==> config.mk <==
export PLATFORM = ihp-sg13g2
export DESIGN_NAME = hazard_ctrl
export DESIGN_NICKNAME = d
export VERILOG_FILES = /design/src/rtl/hazard_pkg.sv /design/src/rtl/md_busy_timer.sv /design/src/rtl/hazard_ctrl.sv
export SDC_FILE = /design/constraint.sdc
export NUM_CORES = 1
export LEC_CHECK = 0
export BUFFER_PORTS_ARGS = -buffer_cell sg13g2_buf_2
export CELL_PAD_IN_SITES_DETAIL_PLACEMENT = 1
export CELL_PAD_IN_SITES_GLOBAL_PLACEMENT = 1
export CORE_AREA = 22 22 85 88
export DETAILED_ROUTE_END_ITERATION = 6
export DIE_AREA = 0 0 107 110
export HOLD_SLACK_MARGIN = 0.06
export PLACE_DENSITY_LB_ADDON = 0.12
export SYNTH_ARGS = -nofsm -noshare
export SYNTH_HDL_FRONTEND = slang
export SYNTH_SLANG_ARGS = --single-unit
==> constraint.sdc <==
create_clock -name clk -period 0.9 [get_ports clk]
set_clock_uncertainty 0.2 [all_clocks]
set_input_delay 0.09 -clock clk [delete_from_list [all_inputs] [get_ports clk]]
set_output_delay 0.09 -clock clk [all_outputs]
set_load 0.1 [all_outputs]
==> src/rtl/hazard_pkg.sv <==
// Shared constants and types for the pipeline hazard sequencer.
package hazard_pkg;

  localparam int CNT_W           = 4;
  localparam int MULT_CYCLES_DEF = 5;
  localparam int DIV_CYCLES_DEF  = 10;

  // A tuse of 3 can never be below any tnew, so unused operands never stall.
  localparam logic [1:0] TUSE_NONE = 2'd3;

  typedef enum logic {MD_IDLE, MD_BUSY} md_state_e;

  function automatic logic raw_hit(input logic [4:0] src, input logic [1:0] tuse,
                                   input logic [4:0] wa, input logic [1:0] tnew);
    return (src != 5'd0) && (src == wa) && (tuse < tnew);
  endfunction

endpackage

==> src/rtl/md_busy_timer.sv <==
// Multiply/divide busy timer: loads a cycle count when an MD op leaves E, counts down to idle.
module md_busy_timer
  import hazard_pkg::*;
#(
  parameter int MULT_CYCLES = MULT_CYCLES_DEF,
  parameter int DIV_CYCLES  = DIV_CYCLES_DEF
) (
  input  logic clk,
  input  logic reset,
  input  logic start,
  input  logic isdiv,
  input  logic int_req,
  output logic md_busy
);

  logic [CNT_W-1:0] cnt, cnt_nxt;
  md_state_e        state;

  always_ff @(posedge clk) begin
    if (reset) cnt <= '0;
    else       cnt <= cnt_nxt;
  end

  // A start flushed by int_req never loads; an already running op keeps counting.
  always_comb begin
    cnt_nxt = cnt;
    if (start && !int_req)
      cnt_nxt = isdiv ? CNT_W'(DIV_CYCLES) : CNT_W'(MULT_CYCLES);
    else if (cnt != '0)
      cnt_nxt = cnt - CNT_W'(1);
  end

  always_comb begin
    state   = (cnt != '0) ? MD_BUSY : MD_IDLE;
    md_busy = (state == MD_BUSY);
  end

endmodule

==> src/rtl/hazard_ctrl.sv <==
// Pipeline sequencer: data/MD/eret stalls, ID/EX bubbles and exception flush.
module hazard_ctrl
  import hazard_pkg::*;
#(
  parameter int MULT_CYCLES = MULT_CYCLES_DEF,
  parameter int DIV_CYCLES  = DIV_CYCLES_DEF
) (
  input  logic       clk,
  input  logic       reset,
  input  logic [4:0] d_rs,
  input  logic [4:0] d_rt,
  input  logic [1:0] d_tuse_rs,
  input  logic [1:0] d_tuse_rt,
  input  logic [4:0] e_wa,
  input  logic [4:0] m_wa,
  input  logic [1:0] e_tnew,
  input  logic [1:0] m_tnew,
  input  logic       d_is_md,
  input  logic       e_md_start,
  input  logic       e_md_isdiv,
  input  logic       d_eret,
  input  logic       e_mtc0_epc,
  input  logic       m_mtc0_epc,
  input  logic       int_req,
  output logic       stall,
  output logic       clr_e,
  output logic       flush,
  output logic       md_busy
);

  logic data_hz, md_hz, eret_hz, stall_raw;

  md_busy_timer #(
    .MULT_CYCLES(MULT_CYCLES),
    .DIV_CYCLES (DIV_CYCLES)
  ) u_timer (
    .clk    (clk),
    .reset  (reset),
    .start  (e_md_start),
    .isdiv  (e_md_isdiv),
    .int_req(int_req),
    .md_busy(md_busy)
  );

  always_comb begin
    data_hz   = raw_hit(d_rs, d_tuse_rs, e_wa, e_tnew) |
                raw_hit(d_rt, d_tuse_rt, e_wa, e_tnew) |
                raw_hit(d_rs, d_tuse_rs, m_wa, m_tnew) |
                raw_hit(d_rt, d_tuse_rt, m_wa, m_tnew);
    md_hz     = d_is_md & (md_busy | e_md_start);
    eret_hz   = d_eret & (e_mtc0_epc | m_mtc0_epc);
    stall_raw = data_hz | md_hz | eret_hz;
    // An exception flush overrides every stall source.
    stall     = stall_raw & ~int_req;
    clr_e     = stall_raw & ~int_req;
    flush     = int_req;
  end

endmodule

* After elaboration in Yosys (flattened, before gate mapping)
Index checks and enable logic that the tools add are counted.
Storage, ports and cells: register bits after elaboration 4, input port bits 37, output and inout port bits 4, word-level logic and storage cells 39
Operators by class: add/subtract/negate cells 1, $lt $le $gt $ge 4, equal/unequal tests 4, multiplexer cells 4, bitwise gates (word level) 11, reduce and logical (&&, ||, !) cells 14
Operator list (count):
- 5-bit equality test | 4
- 4-bit two-way mux | 3
- 5-bit nonzero test | 2
- 1-bit logical AND | 9
- 2-bit less-than comparator | 4
- 1-bit OR | 7
- 4-bit nonzero test | 1
- 4-bit by 1-bit subtractor with 4-bit output (second input constant) | 1
- 1-bit bitwise AND | 3
- 2-bit nonzero test | 1
- 1-bit zero test | 1
- 1-bit two-way mux | 1
- 1-bit inverter | 1

* Logic depth before layout (Yosys ltp)
Gate-level depths: netlist of the first run.
depth in word-level cells 9, depth in mapped cells 6, mapped depth without buffers 5

* By module
From an unflattened synthesis of the first run, not the netlist that was laid out.
Unflattened totals: cell total of the unflattened synthesis 80, area total of the unflattened synthesis 1039.5 um2
Modules (own cells, without submodules):
- hazard_ctrl | instances 1, cells each 57, area an instance 634.9 um2, sequential area each 0.0 um2
- md_busy_timer | instances 1, cells each 23, area an instance 404.6 um2, sequential area each 196.0 um2

* Worst setup path after synthesis of the first run
OpenSTA, ideal clock, no wires.
kind register to output, from register u_timer.cnt[1], to output stall, arrival time 2.037 ns, data required time 0.610 ns, path slack -1.427 ns, cell stages (with the launch flop) 6, path buffers 1, cells stage by stage dfrbpq_1 or4_1 o21ai_1 a21o_1 nand3b_1 buf_1
Between the ends: word-level cells in the longest chain between the ends 7
RTL lines:
- start, declared | line md_busy_timer.sv:16 | logic [CNT_W-1:0] cnt, cnt_nxt;
- start signal, assigned | line md_busy_timer.sv:21 | else cnt <= cnt_nxt;
- 4-bit nonzero test | line md_busy_timer.sv:34 | state = (cnt != '0) ? MD_BUSY : MD_IDLE;
- 1-bit two-way mux | line md_busy_timer.sv:34
- named net md_busy | line hazard_ctrl.sv:28 | output logic md_busy
- 1-bit OR | line hazard_ctrl.sv:50 | md_hz = d_is_md & (md_busy | e_md_start);
- 1-bit bitwise AND | line hazard_ctrl.sv:50
- 1-bit OR (2 in series) | line hazard_ctrl.sv:52 | stall_raw = data_hz | md_hz | eret_hz;
- 1-bit bitwise AND
- end, declared | line hazard_ctrl.sv:25 | output logic stall,
The timed path passes the listed nets, and every way through them passes these cells.

* Worst setup path after layout of the first run
from register u_timer.cnt[0], to output stall
Between the ends: word-level cells in the longest chain between the ends 7
RTL lines:
- 4-bit nonzero test | line md_busy_timer.sv:34
- 1-bit two-way mux | line md_busy_timer.sv:34
- 1-bit OR | line hazard_ctrl.sv:50
- 1-bit bitwise AND | line hazard_ctrl.sv:50
- 1-bit OR (2 in series) | line hazard_ctrl.sv:52
- 1-bit bitwise AND | line hazard_ctrl.sv:54 | stall = stall_raw & ~int_req;
Every way passes these cells.

==> metrics.md, run 1 <==
| Metric | Value |
|---|---|
| Routed length per instance | 23.5 um |
| Count of cell types in the netlist | 25 |
| Tap Count | 0 |
| Sequential share of power | 33.2% |
| Pre-CTS setup slack | -0.500 ns |
| Clock-pin slew on the worst setup and hold paths | 0.03 ns |
| Die width | 107 um |
| Metal2 wire length | 2320 um |
| Placed cells | 148 |
| Clock Tree Buf Depth | 2 |
| Max-fanout violation count | 0 |
| Failing checks | negative setup slack |
| Vias in the first global route | 857 |
| Synth area leader | dfrbpq_1 |
| Reg area | 196 um2 |
| Pwr Density | 447 nW/um2 |
| FP Rows | 17 |
| Crit start category | flop |
| Final non-filler cell total | 155 |
| Leakage Power | 134 nW |
| Synth Area per Inst | 12.7 um2 |
| Worst Hold Class | primary input to flop |
| Post-Route WL | 3650 um |
| Slew Limit Fails | 0 |
| Worst EP required | 0.61 ns |
| Die Area | 11800 um2 |
| Pin slew with the least headroom to its limit | 0.214 ns |
| Core region area | 4040 um2 |
| Area contributors post-synth | dfrbpq_1 19%, xnor2_1 17%, xor2_1 8.6%, nor2b_1 4.5%, o21ai_1 4.5% |
| Synth top cells by count | 12 x xnor2_1, 6 x inv_1, 6 x xor2_1 |
| Placer congestion estimate | 0.481 |
| Total congestion overflow | 0 |
| Multi-input logic area | 775 um2 |
| Clock sink count | 4 |
| Top reg by flops | u_timer.cnt |
| Largest net degree at the start of global routing | 5 |
| Final setup margin | -0.467 ns |
| Post-Syn Area | 1020 um2 |
| # port buffers | 40 |
| CP max-delay cell | or4_2 |
| First-pass GRT wire length | 5660 um |
| CP delay by family, top | simple AND/OR/NAND/NOR gates |
| DR DRC count | 0 |
| Clock insertion delay at the later pin of the skew report | 0.14 ns |
| CP cell instances | or4_2 -> o21ai_1 -> a21o_1 -> nand3b_1 -> buf_4 -> buf_16 |
| Root Buffer | buf_2 |
| Initial DRC count | 30 |
| # IOs | 41 |
| Final nets | 194 |
| Setup violators final | 7 |
| FILL cells | 330 |
| Setup_tns | -1.72 ns |
| Sequential area share after synthesis | 19.3% |
| Max_cap viols | 0 |
| Dpl hpwl | 3310 um |
| All-Layer GR Usage | 4.56% |
| Hold Fails Final Rpt | 0 |
| Top_reg_cell synth | dfrbpq_1 |
| Slew HR | 91.5% |
| Final Cell Area | 1780 um2 |
| Share of cells above drive strength 1 | 31.0% |
| ANT nets after route | 0 |
| Worst Path Arrival | 1.08 ns |
| Critical path class | flop to output pin |
| Outcome | finished, violations left |
| CP peak stage delay | 0.25 ns |
| Max Freq | 732 MHz |
| Max FFs per register | 4 |
| Crit-path max FO | 2 |
| Final Cycle Share | 152% |
| Switching share of power | 31.4% |
| YS warnings | 1 |
| Die Y | 110 um |
| Metal4 routed WL | 36 um |
| Num CTS Buffers | 3 |
| Critical path buffer and inverter count | 2 |
| Share of the synthesized area in the top cell type | 19.3% |
| Metal3 wire len | 1290 um |
| # H-tree levels | 1 |
| Synth Register Bits | 4 |
| Via count | 768 |
| Combinational share of power | 52.8% |
| Worst setup EP type | output pin |
| Area added between synthesis and finish | 75.5% |
| Int Power | 0.547 mW |
| Initial Utilization | 25.1% |
| Placed Area | 1690 um2 |
| Clock Power Share | 14.0% |
| P_sw | 0.251 mW |
| Largest regs | u_timer.cnt: 4 flops |
| First drt pass iteration count | 4 |
| CTS tree | built |
| RSZ-0062 raised after global routing | yes |
| Worst VDD drop | 4560 uV |
| Vias per inst | 4.95 |
| Most frequent cell after synthesis | xnor2_1 |
| Initial antenna violation count | 0 |
| Final worst path period need | 1.37 ns |
| Cells after Synth | 80 |
| Diode count | 0 |
## path summary, 6_finish.rpt
kind	endpoint	startpoint	depth (start not counted)	slack, ns
max	stall	u_timer.cnt[0]	6	-0.47
min	u_timer.cnt[3]	e_md_start	5	0.12
max reg2reg	u_timer.cnt[1]	u_timer.cnt[0]	6	-0.29
min reg2reg	u_timer.cnt[2]	u_timer.cnt[3]	3	0.18
## metrics by stage
stage / hold slack (ns) / power, mW / util [%]
floorplan: -0.0573 / 0.465 / -
global placement: 0.0285 / 0.669 / 41.9
detailed placement: 0.0420 / 0.672 / 41.9
CTS: 0.119 / 0.801 / 44.1
global route: 0.127 / 0.846 / 44.1
finish: 0.120 / 0.798 / 44.1
## layout make-up
class                           count  area share (%)
Multi-Input combinational cell     67            43.4
Timing Repair Buffer               71            40.6
Sequential cell                     4            11.0
Inverter                            6            1.83
Tie cell                            4            1.63
Clock buffer                        3            1.53
## worst register-to-register path, delay by kind of cell, from the launching register on
family,cells,stage delay [ns]
buffers and inverters,1,0.12
AND/OR/NAND/NOR,4,0.46
multiplexers,1,0.12
flip-flops,1,0.17
## power by group through the flow
stage	combinational, mW	clock, mW	sequential [mW]
3_5_place_dp	0.405	0	0.267
3_3_place_gp	0.402	0	0.267
5_1_grt	0.455	0.126	0.265
2_1_floorplan	0.195	0	0.270
4_1_cts	0.424	0.112	0.265
6_report	0.421	0.112	0.265
## logic make-up after synthesis
family                 Yosys count  share of synthesized area, %
XOR/XNOR                        18                          25.7
other                            1                         0.714
AO/OA/AOI/OAI                   15                          15.9
multiplexers                     1                          1.79
buffers and inverters            8                          4.64
AND/OR/NAND/NOR                 33                          32.0
flip-flops                       4                          19.3
## what timing repair did
action	in CTS	in global routing
hold buffers	2	0
pin swaps	5	0
setup buffers	3	0
resized for setup	2	0
setup endpoints to repair	7	7
hold endpoints to repair	4	0
cloned	0	0
## layer usage
metal   vias to the layer above  global-route usage (%)  share of wire, %
Metal5                        -                       0                 0
Metal4                        0                       0              0.99
Metal3                       11                    5.73                35
Metal1                      430                       -                 -
Metal2                      327                    13.4                64
## cell usage in the layout (no fill, tap or decap), drive strengths merged, types with 3 or more instances in the layout
cell type and count:
buf 72, xnor2 12, nor3 3, tiehi 4, nor2 3, a221oi 3
nor2b 5, a22oi 3, xor2 6, nand4 3, nor4 4, a21oi 3
inv 6, nand2b 5, dfrbpq 4, o21ai 5, nand2 3
No activity file was read; power rests on OpenSTA's default activity.
==> inputs of run 2 (changes only) <==
- BUFFER_PORTS_ARGS: -buffer_cell sg13g2_buf_2 -> not set
- CTS_CLUSTER_SIZE: not set -> 6
- DONT_BUFFER_PORTS: not set -> 1
==> run 2 against run 1 <==
The flow finishes with violations (negative hold slack, negative setup slack); worst setup slack improved by 0.0063 ns; cell area down 30%; non-clock buffer count is 58 lower; critical path type unchanged; largest cell class unchanged.
==> metrics.md, run 2 (same netlist as run 1, synthesis figures left out) <==
| Metric | Value |
|---|---|
| P_sw | 0.203 mW |
| Critical path buffer and inverter count | 1 |
| CP peak stage delay | 0.25 ns |
| CP cell instances | or4_2 -> o21ai_1 -> a21o_1 -> nand3b_1 -> buf_8 |
| Dpl hpwl | 2840 um |
| Placed Area | 1120 um2 |
| Routed length per instance | 33.1 um |
| RSZ-0062 raised after global routing | yes |
| # port buffers | 0 |
| Slew HR | 90.7% |
| CP delay by family, top | simple AND/OR/NAND/NOR gates |
| Max_cap viols | 0 |
| Leakage Power | 172 nW |
| Num CTS Buffers | 3 |
| Final nets | 136 |
| FILL cells | 307 |
| Metal3 wire len | 1240 um |
| Vias per inst | 6.24 |
| CP max-delay cell | or4_2 |
| Placer congestion estimate | 0.515 |
| Max-fanout violation count | 0 |
| Highest-count cells in the layout ignoring fill and taps | 12 x xnor2_1, 6 x inv_1, 6 x xor2_1, 6 x buf_2 |
| Total congestion overflow | 0 |
| Worst setup EP type | output pin |
| Tap Count | 0 |
| Final setup margin | -0.461 ns |
| Int Power | 0.477 mW |
| Clock-pin slew on the worst setup and hold paths | 0.03 ns |
| CTS tree | built |
| Failing checks | negative hold slack, negative setup slack |
| Clock Tree Buf Depth | 2 |
| ANT nets after route | 0 |
| Max FFs per register | 4 |
| All-Layer GR Usage | 3.88% |
| Top reg by flops | u_timer.cnt |
| First drt pass iteration count | 4 |
| Combinational share of power | 44.3% |
| Hold_ws | -0.0235 ns |
| Worst VDD drop | 4890 uV |
| Critical path class | flop to output pin |
| First-pass GRT wire length | 4720 um |
| Post-Route WL | 3210 um |
| Die width | 107 um |
| Clock sink count | 4 |
| Final worst path period need | 1.36 ns |
| # H-tree levels | 1 |
| Worst Hold Class | primary input to flop |
| Crit-path max FO | 2 |
| Pre-CTS setup slack | -0.344 ns |
| Final Cycle Share | 151% |
| Pin slew with the least headroom to its limit | 0.234 ns |
| Area added between synthesis and finish | 22.9% |
| Core region area | 4040 um2 |
| Initial antenna violation count | 0 |
| Slew Limit Fails | 0 |
| Vias in the first global route | 652 |
| CTS Hold Bufs | 3 |
| Share of cells above drive strength 1 | 15.5% |
| DR DRC count | 0 |
| Largest net degree at the start of global routing | 5 |
| Sequential share of power | 39.4% |
| Hold Fails Final Rpt | 2 |
| Max Freq | 735 MHz |
| Metal2 wire length | 1950 um |
| Die Y | 110 um |
| Worst Path Arrival | 1.07 ns |
| Root Buffer | buf_2 |
| Worst EP required | 0.61 ns |
| Crit start category | flop |
| Clock Power Share | 16.3% |
| Setup violators final | 6 |
| Setup_tns | -1.72 ns |
| Via count | 605 |
| Commonest non-fill, non-tap cell in the layout | xnor2_1 |
| Metal4 routed WL | 28 um |
| FP Rows | 17 |
| Initial Utilization | 25.1% |
| Final Cell Area | 1250 um2 |
| # IOs | 41 |
| Outcome | finished, violations left |
| Initial DRC count | 20 |
| Switching share of power | 29.9% |
| Die Area | 11800 um2 |
| Pwr Density | 545 nW/um2 |
| Diode count | 0 |
| Clock insertion delay at the later pin of the skew report | 0.14 ns |
| Largest regs | u_timer.cnt: 4 flops |
run 2: changes by cell type in the layout (fill, tap and decap cells not counted), moves of 3 or more:
| cell | delta |
|---|---|
| buf_1 | -23 |
| buf_16 | -3 |
| buf_2 | -35 |
| buf_8 | +4 |
run 2: worst register-to-register path: stages (launching register included):
cell and delay, ns:
dfrbpq_1 0.17, or4_2 0.25, buf_1 0.09, buf_8 0.08, nor2b_1 0.08, mux2_1 0.13
nor2_2 0.05, nor3_1 0.04
run 2: area by class of cell:
type / instances / area (um2) / area share (%)
Sequential cell: 4 / 198 / 15.8
Tie cell: 4 / 29.0 / 2.33
Inverter: 6 / 32.7 / 2.62
Clock buffer: 3 / 27.2 / 2.18
Timing Repair Buffer: 13 / 183 / 14.7
Multi-Input combinational cell: 67 / 778 / 62.4
run 2: power groups by stage:
stage	registers (mW)	clock network, mW	logic, mW
2_1_floorplan	0.270	0	0.195
3_3_place_gp	0.268	0	0.246
3_5_place_dp	0.268	0	0.248
4_1_cts	0.266	0.115	0.273
5_1_grt	0.269	0.122	0.323
6_report	0.268	0.111	0.301
run 2: timing repair:
| action | in CTS | in global routing |
|---|---|---|
| hold endpoints to repair | 5 | 4 |
| endpoints found under the setup margin | 7 | 8 |
| resized for setup | 3 | 9 |
| gates cloned | 0 | 0 |
| setup buffers | 1 | 1 |
| pin swaps | 4 | 2 |
run 2: metrics by stage:
| step | power [mW] | util [%] | std cells |
|---|---|---|---|
| floorplan | 0.465 | - | 83 |
| global placement | 0.514 | 27.6 | 89 |
| detailed placement | 0.516 | 27.6 | 89 |
| CTS | 0.654 | 30.0 | 96 |
| global route | 0.714 | 30.9 | 97 |
| finish | 0.680 | 30.9 | 97 |
run 2: path summary, 6_finish.rpt:
path                                startpoint        endpoint  slack, ns  cells past startpoint
worst max-delay path            u_timer.cnt[3]           stall      -0.46                      5
worst min-delay path                e_md_start  u_timer.cnt[1]      -0.02                      3
worst max register to register  u_timer.cnt[3]  u_timer.cnt[1]      -0.30                      7
worst min register to register  u_timer.cnt[3]  u_timer.cnt[2]       0.23                      4
run 2: per-layer routing:
metal	global-route usage [%]	share of wire, %	up-vias
Metal1	-	-	316
Metal2	11.0	61	283
Metal3	5.19	39	6
Metal4	0	0.87	0
Metal5	0	0	-
==> inputs of run 3 (changes only) <==
- ABC_AREA: not set -> 1
==> run 3 against run 2 <==
The flow still finishes with violations (negative hold slack, negative setup slack); largest cell class unchanged; clock-buffer cell count is 1 higher; core utilization is 5.0 points higher; critical path type unchanged; sequential power is 8.6% higher; clock power is 9.9% higher; die area stayed put; critical path depth is 4 higher; fmax is 13% higher; worst setup slack better by 0.16 ns; combinational power is 41% higher; cell area is 16% higher; non-clock buffer count is 2 higher; power is 23% higher.
==> metrics.md, run 3 <==
| Metric | Value |
|---|---|
| Outcome | finished, violations left |
| Failing checks | negative hold slack, negative setup slack |
| Worst Path Arrival | 0.91 ns |
| Leakage Power | 153 nW |
| Area added between synthesis and finish | 22.5% |
| Max Freq | 830 MHz |
| # H-tree levels | 1 |
| Max_cap viols | 0 |
| # port buffers | 0 |
| Synth Area per Inst | 10.5 um2 |
| Commonest non-fill, non-tap cell in the layout | nand2_1 |
| CP max-delay cell | dfrbpq_2 |
| Clock-pin slew on the worst setup and hold paths | 0.03 ns |
| Synth top cells by count | 34 x nand2_1, 16 x xnor2_1, 14 x nor2_1 |
| # IOs | 41 |
| FILL cells | 332 |
| Initial antenna violation count | 0 |
| Clock insertion delay at the later pin of the skew report | 0.13 ns |
| Final worst path period need | 1.20 ns |
| ANT nets after route | 0 |
| Area contributors post-synth | nand2_1 21%, xnor2_1 20%, dfrbpq_1 17%, nor2_1 8.6%, inv_1 4.6% |
| RSZ-0062 raised after global routing | yes |
| Setup violators final | 7 |
| Largest net degree at the start of global routing | 5 |
| Diode count | 0 |
| Initial DRC count | 30 |
| Worst Setup SP | u_timer.cnt[1] |
| CTS Hold Bufs | 1 |
| First-pass GRT wire length | 5010 um |
| Post-Syn Area | 1180 um2 |
| Core region area | 4040 um2 |
| Placer congestion estimate | 0.587 |
| Crit-path max FO | 2 |
| Worst Hold Class | primary input to flop |
| Die width | 107 um |
| Most frequent cell after synthesis | nand2_1 |
| Top reg by flops | u_timer.cnt |
| Tap Count | 0 |
| Cells after Synth | 113 |
| Hold_sp | e_md_isdiv |
| First drt pass iteration count | 3 |
| Slew Limit Fails | 0 |
| YS warnings | 1 |
| Vias per inst | 5.09 |
| Share of the synthesized area in the top cell type | 20.9% |
| Crit start category | flop |
| Highest-count cells in the layout ignoring fill and taps | 32 x nand2_1, 16 x xnor2_1, 13 x nor2_1, 13 x buf_1, 9 x inv_1 |
| Final setup margin | -0.304 ns |
| Die Area | 11800 um2 |
| CTS tree | built |
| Pwr Density | 578 nW/um2 |
| Pin slew with the least headroom to its limit | 0.198 ns |
| CP delay by family, top | simple AND/OR/NAND/NOR gates |
| Worst EP required | 0.61 ns |
| Max FFs per register | 4 |
| Num CTS Buffers | 3 |
| Dpl hpwl | 2960 um |
| CP peak stage delay | 0.18 ns |
| Die Y | 110 um |
| Synth Register Bits | 4 |
| Slew HR | 92.1% |
| Hold Fails Final Rpt | 5 |
| Via count | 677 |
| FP Rows | 17 |
| Critical path class | flop to output pin |
| Post-Route WL | 3280 um |
| R2r startpoint | u_timer.cnt[1] |
| Synth area leader | nand2_1 |
| Initial Utilization | 29.3% |
| Final Util | 35.9% |
| CP cell instances | nor2_2 -> nand2b_2 -> nor2_2 -> nand2_2 -> a22oi_1 -> nand2_1 -> nor2b_2 -> nor2b_2 -> buf_16 |
| Largest regs | u_timer.cnt: 4 flops |
| Max-fanout violation count | 0 |
| Worst VDD drop | 2260 uV |
| DR DRC count | 0 |
| Top_reg_cell synth | dfrbpq_1 |
| Root Buffer | buf_2 |
| Final Cycle Share | 134% |
| Final nets | 171 |
| Share of cells above drive strength 1 | 18.0% |
| Setup_tns | -1.03 ns |
| Sequential area share after synthesis | 16.6% |
| Vias in the first global route | 749 |
| Hold_ws | -0.0984 ns |
| Critical path buffer and inverter count | 1 |
| All-Layer GR Usage | 3.96% |
| Routed length per instance | 24.6 um |
| Total congestion overflow | 0 |
| Clock sink count | 4 |
| Clock Tree Buf Depth | 2 |
| Count of cell types in the netlist | 24 |
| Worst setup EP type | output pin |
-- run 3: changes by cell type in the layout (fill, tap and decap cells not counted), sizes merged, moves of 2 or more --
cell,delta
a221oi,-3
inv,+7
nand3b,-2
xor2,-4
nor2,+14
nor2b,-3
or4,-2
nand4,-3
nand2,+31
buf,+4
xnor2,+4
o21ai,-4
-- run 3: metrics by stage --
step           cell area, um2  worst slack [ns]  total power [mW]  hold slack (ns)  cells
2_1_floorplan            1230            -0.434             0.576          -0.0573    116
3_3_place_gp             1340            -0.189             0.656          -0.0508    126
3_5_place_dp             1340            -0.188             0.665          -0.0490    126
4_1_cts                  1430            -0.336             0.825           -0.102    132
5_1_grt                  1450            -0.390             0.882          -0.0894    133
6_report                 1450            -0.304             0.838          -0.0984    133
-- run 3: where the power goes --
group | switching (mW) | internal (mW)
sequential | 0.00948 | 0.281
combinational | 0.238 | 0.187
clock | 0.0442 | 0.0774
total | 0.292 | 0.546
-- run 3: final timing paths --
kind | slack (ns) | cells past startpoint | to
worst max-delay path | -0.30 | 9 | stall
worst min register to register | 0.18 | 3 | u_timer.cnt[3]
worst max register to register | -0.09 | 7 | u_timer.cnt[0]
worst min-delay path | -0.1 | 2 | u_timer.cnt[3]
-- run 3: metal layers --
metal   vias up  wire length (um)  global-route usage [%]
Metal3        2              1560                    6.53
Metal2      293              1710                    9.64
Metal4        0                 4                       0
Metal5        -                 0                       0
Metal1      382                 -                       -
-- run 3: cell type report --
type | instances | area (um2) | area share, %
repair buffers | 15 | 172 | 11.9
clock buffers | 4 | 34.5 | 2.38
flip-flops and latches | 4 | 200 | 13.8
inverters | 13 | 88.9 | 6.13
multi-input cells | 93 | 925 | 63.8
tie cells | 4 | 29.0 | 2.00
-- run 3: worst reg2reg max path, delay by kind of cell (launching register included) --
| kind | cells | stage delay (ns) |
|---|---|---|
| and+or+nand+nor | 5 | 0.36 |
| DFF | 1 | 0.18 |
| buffers and inverters | 2 | 0.14 |
-- run 3: cell families (layout without fill, tap and decap cells) --
group                     count (synthesis)  after routing  share of synthesized area (%)
AOI/OAI and AO/OA                         7              7                           5.98
xor gates and xnor gates                 18             18                           22.1
buffers and inverters                    15             32                           8.28
DFF                                       4              4                           16.6
other                                     1              4                          0.614
and+or+nand+nor                          68             68                           46.5
-- run 3: timing repair --
action / CTS / global route
gates resized for setup: 4 / 4
pin swaps: 1 / 1
setup buffers: 2 / 1
setup endpoints to repair: 7 / 7
hold endpoints to repair: 5 / 5
